$ cat src/rtl/register_write_arbiter.sv
// Round-robin arbiter sharing the write port (D/CE/CLR) of one register between
// NUM_REQ requesters, with locked bursts bounded by MAX_LOCK extra cycles.
module register_write_arbiter #(
    parameter int NUM_REQ    = 4,
    parameter int DATA_WIDTH = 8,
    parameter int MAX_LOCK   = 4
) (
    input  logic                          clock,
    input  logic                          input_reset_n,
    input  logic [NUM_REQ-1:0]            input_req,
    input  logic [NUM_REQ-1:0]            input_clear_req,
    input  logic [NUM_REQ-1:0]            input_lock,
    input  logic [NUM_REQ*DATA_WIDTH-1:0] input_data,
    output logic [NUM_REQ-1:0]            output_grant,
    output logic [NUM_REQ-1:0]            output_ack,
    output logic [DATA_WIDTH-1:0]         output_d,
    output logic                          output_clock_enable,
    output logic                          output_clear,
    output logic                          output_busy
);

    localparam int PTR_W = (NUM_REQ > 1) ? $clog2(NUM_REQ) : 1;
    localparam int SUM_W = PTR_W + 1;
    localparam int CNT_W = $clog2(MAX_LOCK + 1);

    typedef enum logic [1:0] {
        ST_IDLE   = 2'd0,
        ST_GRANT  = 2'd1,
        ST_LOCKED = 2'd2
    } state_t;

    state_t               state_r, state_n;
    logic [PTR_W-1:0]     owner_r, owner_n;
    logic [PTR_W-1:0]     ptr_r, ptr_n;
    logic [CNT_W-1:0]     lock_cnt_r, lock_cnt_n;
    logic [NUM_REQ-1:0]   grant_r, grant_n;
    logic [NUM_REQ-1:0]   ack_r, ack_n;
    logic [DATA_WIDTH-1:0] d_r, d_n;
    logic                 ce_r, ce_n;
    logic                 clr_r, clr_n;
    logic                 busy_r, busy_n;

    logic [SUM_W-1:0]     cand_s;
    logic [PTR_W-1:0]     win_idx_s;
    logic                 win_found_s;
    logic [SUM_W-1:0]     win_inc_s;
    logic [PTR_W-1:0]     ptr_after_win_s;
    logic                 keep_s;
    logic                 give_s;
    logic [PTR_W-1:0]     sel_s;

    assign win_found_s     = |input_req;
    assign win_inc_s       = {1'b0, win_idx_s} + SUM_W'(1);
    assign ptr_after_win_s = (win_inc_s >= SUM_W'(NUM_REQ)) ? '0 : win_inc_s[PTR_W-1:0];

    // The current owner keeps the port only while it still asks for it and the burst limit is not hit.
    assign keep_s = input_req[owner_r] && input_lock[owner_r] &&
                    ((state_r == ST_GRANT) ||
                     ((state_r == ST_LOCKED) && (lock_cnt_r < CNT_W'(MAX_LOCK))));

    // Round-robin search; scanning offsets high to low lets the smallest offset from the pointer win.
    always_comb begin
        win_idx_s = '0;
        cand_s    = '0;
        for (int k = NUM_REQ - 1; k >= 0; k--) begin
            cand_s    = {1'b0, ptr_r} + SUM_W'(k);
            cand_s    = (cand_s >= SUM_W'(NUM_REQ)) ? (cand_s - SUM_W'(NUM_REQ)) : cand_s;
            win_idx_s = input_req[cand_s[PTR_W-1:0]] ? cand_s[PTR_W-1:0] : win_idx_s;
        end
    end

    // Next state, ownership and next registered outputs.
    always_comb begin
        state_n    = state_r;
        owner_n    = owner_r;
        ptr_n      = ptr_r;
        lock_cnt_n = '0;
        grant_n    = '0;
        ack_n      = '0;
        d_n        = d_r;
        ce_n       = 1'b0;
        clr_n      = 1'b0;
        give_s     = 1'b0;
        sel_s      = owner_r;

        case (state_r)
            ST_IDLE, ST_GRANT, ST_LOCKED: begin
                if ((state_r != ST_IDLE) && keep_s) begin
                    state_n    = ST_LOCKED;
                    lock_cnt_n = lock_cnt_r + CNT_W'(1);
                    give_s     = 1'b1;
                    sel_s      = owner_r;
                end else if (win_found_s) begin
                    state_n = ST_GRANT;
                    ptr_n   = ptr_after_win_s;
                    give_s  = 1'b1;
                    sel_s   = win_idx_s;
                end else begin
                    state_n = ST_IDLE;
                end
            end
            default: begin
                state_n = ST_IDLE;
            end
        endcase

        if (give_s) begin
            owner_n = sel_s;
            grant_n = {{(NUM_REQ-1){1'b0}}, 1'b1} << sel_s;
            ack_n   = {{(NUM_REQ-1){1'b0}}, 1'b1} << sel_s;
            if (input_clear_req[sel_s]) begin
                clr_n = 1'b1;
                d_n   = '0;
            end else begin
                ce_n = 1'b1;
                d_n  = input_data[int'(sel_s)*DATA_WIDTH +: DATA_WIDTH];
            end
        end else begin
            owner_n = owner_r;
        end

        busy_n = (state_n != ST_IDLE);
    end

    // State and output registers with synchronous active-low reset.
    always_ff @(posedge clock) begin
        if (!input_reset_n) begin
            state_r    <= ST_IDLE;
            owner_r    <= '0;
            ptr_r      <= '0;
            lock_cnt_r <= '0;
            grant_r    <= '0;
            ack_r      <= '0;
            d_r        <= '0;
            ce_r       <= 1'b0;
            clr_r      <= 1'b0;
            busy_r     <= 1'b0;
        end else begin
            state_r    <= state_n;
            owner_r    <= owner_n;
            ptr_r      <= ptr_n;
            lock_cnt_r <= lock_cnt_n;
            grant_r    <= grant_n;
            ack_r      <= ack_n;
            d_r        <= d_n;
            ce_r       <= ce_n;
            clr_r      <= clr_n;
            busy_r     <= busy_n;
        end
    end

    assign output_grant        = grant_r;
    assign output_ack          = ack_r;
    assign output_d            = d_r;
    assign output_clock_enable = ce_r;
    assign output_clear        = clr_r;
    assign output_busy         = busy_r;

endmodule

$ cat config.mk
export PLATFORM = asap7
export DESIGN_NAME = register_write_arbiter
export DESIGN_NICKNAME = d
export VERILOG_FILES = /design/src/rtl/register_write_arbiter.sv
export SDC_FILE = /design/constraint.sdc
export NUM_CORES = 1
export LEC_CHECK = 0
export ABC_AREA = 1
export BUFFER_PORTS_ARGS = -buffer_cell BUFx2_ASAP7_75t_R
export CORE_UTILIZATION = 37
export CORNER = WC
export DETAILED_ROUTE_END_ITERATION = 10
export GPL_TIMING_DRIVEN = 0
export HOLD_SLACK_MARGIN = 3.0
export PLACE_DENSITY = 0.73
export SETUP_SLACK_MARGIN = 10.0
export SLEW_MARGIN = 20
export SYNTH_ARGS = -nofsm -noshare
export SYNTH_HDL_FRONTEND = slang
export SYNTH_SLANG_ARGS = --single-unit
$ cat constraint.sdc
# times in ps, capacitances in fF
create_clock -name clock -period 505 [get_ports clock]
set_clock_uncertainty 5 [all_clocks]
set_input_delay 25.25 -clock clock [delete_from_list [all_inputs] [get_ports clock]]
set_output_delay 25.25 -clock clock [all_outputs]
set_load 2 [all_outputs]
==> results.md <==
* Outcome: finished with violations
* Failing checks: setup timing
* Yosys top cell area share at about a quarter
* Critical path launch point: ptr_r[0]$_SDFFE_PN0P_
* DR vias/cell at 5.574
* Drt initial violations at 18
* Fin crit period at between 500 and 600 ps
* Count of final setup violators at 11
* Worst-path clk slew at ~67 ps
* Hold Vio Cnt, Final at 0
* WL final at 607 um
* Core Footprint at between 70 and 80 um2
* Clk pwr share at around 4%
* P per Cell Area at ~12000 nW/um2
* CTS buffer count at 3
* RSZ-0062 raised after global routing: true
* Critical path startpoint category: flip-flop
* Via count at 2380
* Most common cell on crit path: AOI21x1
* RR Endpoint: output_d[1]$_SDFFE_PN0P_
* Sequential power share at between 10% and 20%
* Synth unique cells at 24
* Hold_ws at 9.351 ps
* Pins Over Slew Limit at 0
* Antenna-violating nets left at 0
* Maximum vdd drop at about 3.9 mV
* Slowest Stage Delay on Critical Path at 102 ps
* DP HPWL at roughly 490 um
* Worst R2R Start: ptr_r[0]$_SDFFE_PN0P_
* DP Cell Count at a little under 400
* Root buf cell: BUFx2
* Leakage power at between 400 and 500 nW
* Average size of a mapped cell at 0.1074 um2
* Share of cells above drive strength 1 at between 30 and 40%
* Sw Share at 48.44%
* Actual slew at the worst max-slew pin at about 96 ps
* Max Cap Viol at 0
* Critical path, cell by cell: BUFx6f -> XOR2x1 -> OAI21x1 -> NAND2x2 -> NAND2x2 -> AOI21x1 -> OAI21x1 -> BUFx6f -> AOI21x1 -> OAI21x1 -> AOI21x1 -> BUFx6f -> NAND2x1 -> AOI21x1
* DRC at 0
* Register bit total from synthesis at 24
* Area of the mapped netlist at around 29 um2
* Psw at around 0.00023 W
* CP Depth at 14
* ANT cells at 0
* Final nets at 410
* Die width at about 11 um
* Bufs and invs on worst path at 3
* Largest delay share family, worst path: compound AO/OA/AOI/OAI gates
* Area contributors post-synth: DFFHQNx1 25%, AOI21x1 22%, NAND2x1 11%
* Min-Delay Path Class: in -> reg
* Area leader, netlist: DFFHQNx1
* DIE HEIGHT at between 10 and 15 um
* Final Non-Filler Cells at approximately 430
* Full die area at approximately 120 um2
* Routed WL per cell at between 1 and 1.5 um
* Cells after synthesis at 266
* Critical Path End Type: flip-flop
* Layout area overhead at 35.48%
* WS Path Type: reg -> reg
* Final worst path period share at 105.6%
* Critical path data required time at around 550 ps
* Top Ports at 65
* Gpl congestion at about 0.55
* Crit path max fanout at 7
* Crit path DAT at 582 ps
* All-layer global routing usage at about 6.7%
* Comb power frac at between 70% and 80%
* CTS tree: done
* Sequential area share after synthesis at 24.50%
* First-pass GRT wire length at around 1000 um
* Pin count of the biggest net entering global routing at 15
* CP endpoint: output_d[1]$_SDFFE_PN0P_
* Worst Slack Setup Final at -28.25 ps
* Fmax achieved at ~1900 MHz
* Pint at 0.0002456 W
* Worst slew margin at 70.12%
* Site Rows at 32
* Maximum clock path buffer count at 2
* Yosys warnings at 1
* Total grt overflow at 0
* Clk sinks at 24
* Clock Latency Late Sink at around 74 ps
* Syn nets at 312
* H-tree levels at 1
* First drt pass iteration count at 4
* R2r setup slk at -28 ps
* Initial Util at a little under two fifths
* IO buf count at 64
* Worst R2R Path Depth at 14
* Vias in the first global route at 2454
* CP max stage cell: DFFHQNx1
[metrics by stage]
stage          setup WS (ps)  area (um2)  power [W]  TNS (ps)  util [%]
2_1_floorplan         -14.21       28.71  0.0003483    -137.7         -
3_3_place_gp          -59.30       35.24  0.0003900    -620.6     46.62
3_5_place_dp          -66.13       35.24  0.0003941    -700.0     46.62
4_1_cts               -22.84       37.95  0.0004592    -165.5     50.21
5_1_grt               -48.18       38.70  0.0004984    -455.5     51.20
6_report              -28.25       38.70  0.0004771    -220.9     51.20
[final cells by class]
class	count	area, um2
fillers	425	36.89
multi-input cells	161	17.50
repair buffers	93	7.319
flip-flops and latches	24	6.998
inverters	67	3.106
well taps	64	1.866
plain buffers	14	1.618
clock buffers	3	0.2187
clock inverters	1	0.07290
[synth_stat cells (all sizes together)]
master  number
XNOR2        1
AND3        10
AND2         7
AO221        1
NOR2        16
NAND2       40
INV         67
DFFHQN      24
OAI21       22
BUF         14
OR3          2
AO21         3
NOR3         1
AOI211       3
XOR2         1
AND4         1
AOI21       53
[routing by layer]
layer	wire length, um	vias up	GRT usage, %	share of wire [%]
M7	0	-	0	0
M6	0	0	0	0
M5	34	0	2.667	5.6
M4	59	38	1.783	9.7
M3	299	126	14.29	49
M2	215	1205	13.87	35
M1	-	1011	-	-
[timing repair]
action,4_1_cts,5_1_grt
gates resized for setup,19,6
pin swaps,13,2
setup buffers,16,4
hold buffers,6,0
hold endpoints to repair,6,0
gates cloned,1,2
endpoints found under the setup margin,17,15
[kinds of logic (layout without fill, tap and decap cells)]
family	Yosys count	in the layout	share of synthesized area, %
simple gates	77	77	25.37
xor+xnor	2	2	1.174
compound gates	82	82	33.89
flops	24	24	24.50
buf+inv	81	178	15.06
[worst register-to-register path, stage delays in order, from the launching register on]
cell and delay, ps:
DFFHQNx1 102, BUFx6f 42, XOR2x1 44, OAI21x1 35, NAND2x2 33, NAND2x2 20
AOI21x1 26, OAI21x1 25, BUFx6f 35, AOI21x1 19, OAI21x1 21, AOI21x1 28
BUFx6f 39, NAND2x1 21, AOI21x1 18
[power groups by stage]
stage               Combinational, W  Sequential, W   Clock, W
floorplan                   0.000267      0.0000813          0
global placement            0.000308      0.0000820          0
detailed placement          0.000312      0.0000823          0
CTS                         0.000359      0.0000805  0.0000199
global route                0.000396      0.0000808  0.0000212
finish                      0.000378      0.0000800  0.0000196
[layout by cell type, fill, tap and decap left out, types with 9 or more instances in the layout]
| cell | n |
|---|---|
| DFFHQNx1 | 24 |
| INVx1 | 62 |
| NOR2x1 | 14 |
| OAI21x1 | 22 |
| NAND2x1 | 31 |
| NAND2x2 | 9 |
| BUFx6f | 13 |
| AND3x1 | 10 |
| BUFx2 | 88 |
| AOI21x1 | 53 |
[registers in the layout (all words and copies together), names as in the netlist]
name	cells
lock_cnt_r	3
owner_r	2
output_busy	1
state_r	2
output_d	8
output_clear	1
output_clock_enable	1
output_ack	4
ptr_r	2
[worst min-delay path by stage]
stage                             start                      end  depth (start not counted)
after floorplan           input_reset_n  owner_r[0]$_SDFFE_PN0P_                          1
after global placement    input_reset_n  owner_r[0]$_SDFFE_PN0P_                          2
after detailed placement  input_reset_n  owner_r[0]$_SDFFE_PN0P_                          2
after CTS                 input_reset_n   output_busy$_SDFF_PN0_                          3
after global routing      input_reset_n   output_busy$_SDFF_PN0_                          3
final                     input_reset_n    state_r[1]$_SDFF_PN0_                          4
Power figures use the tool's default switching activity.
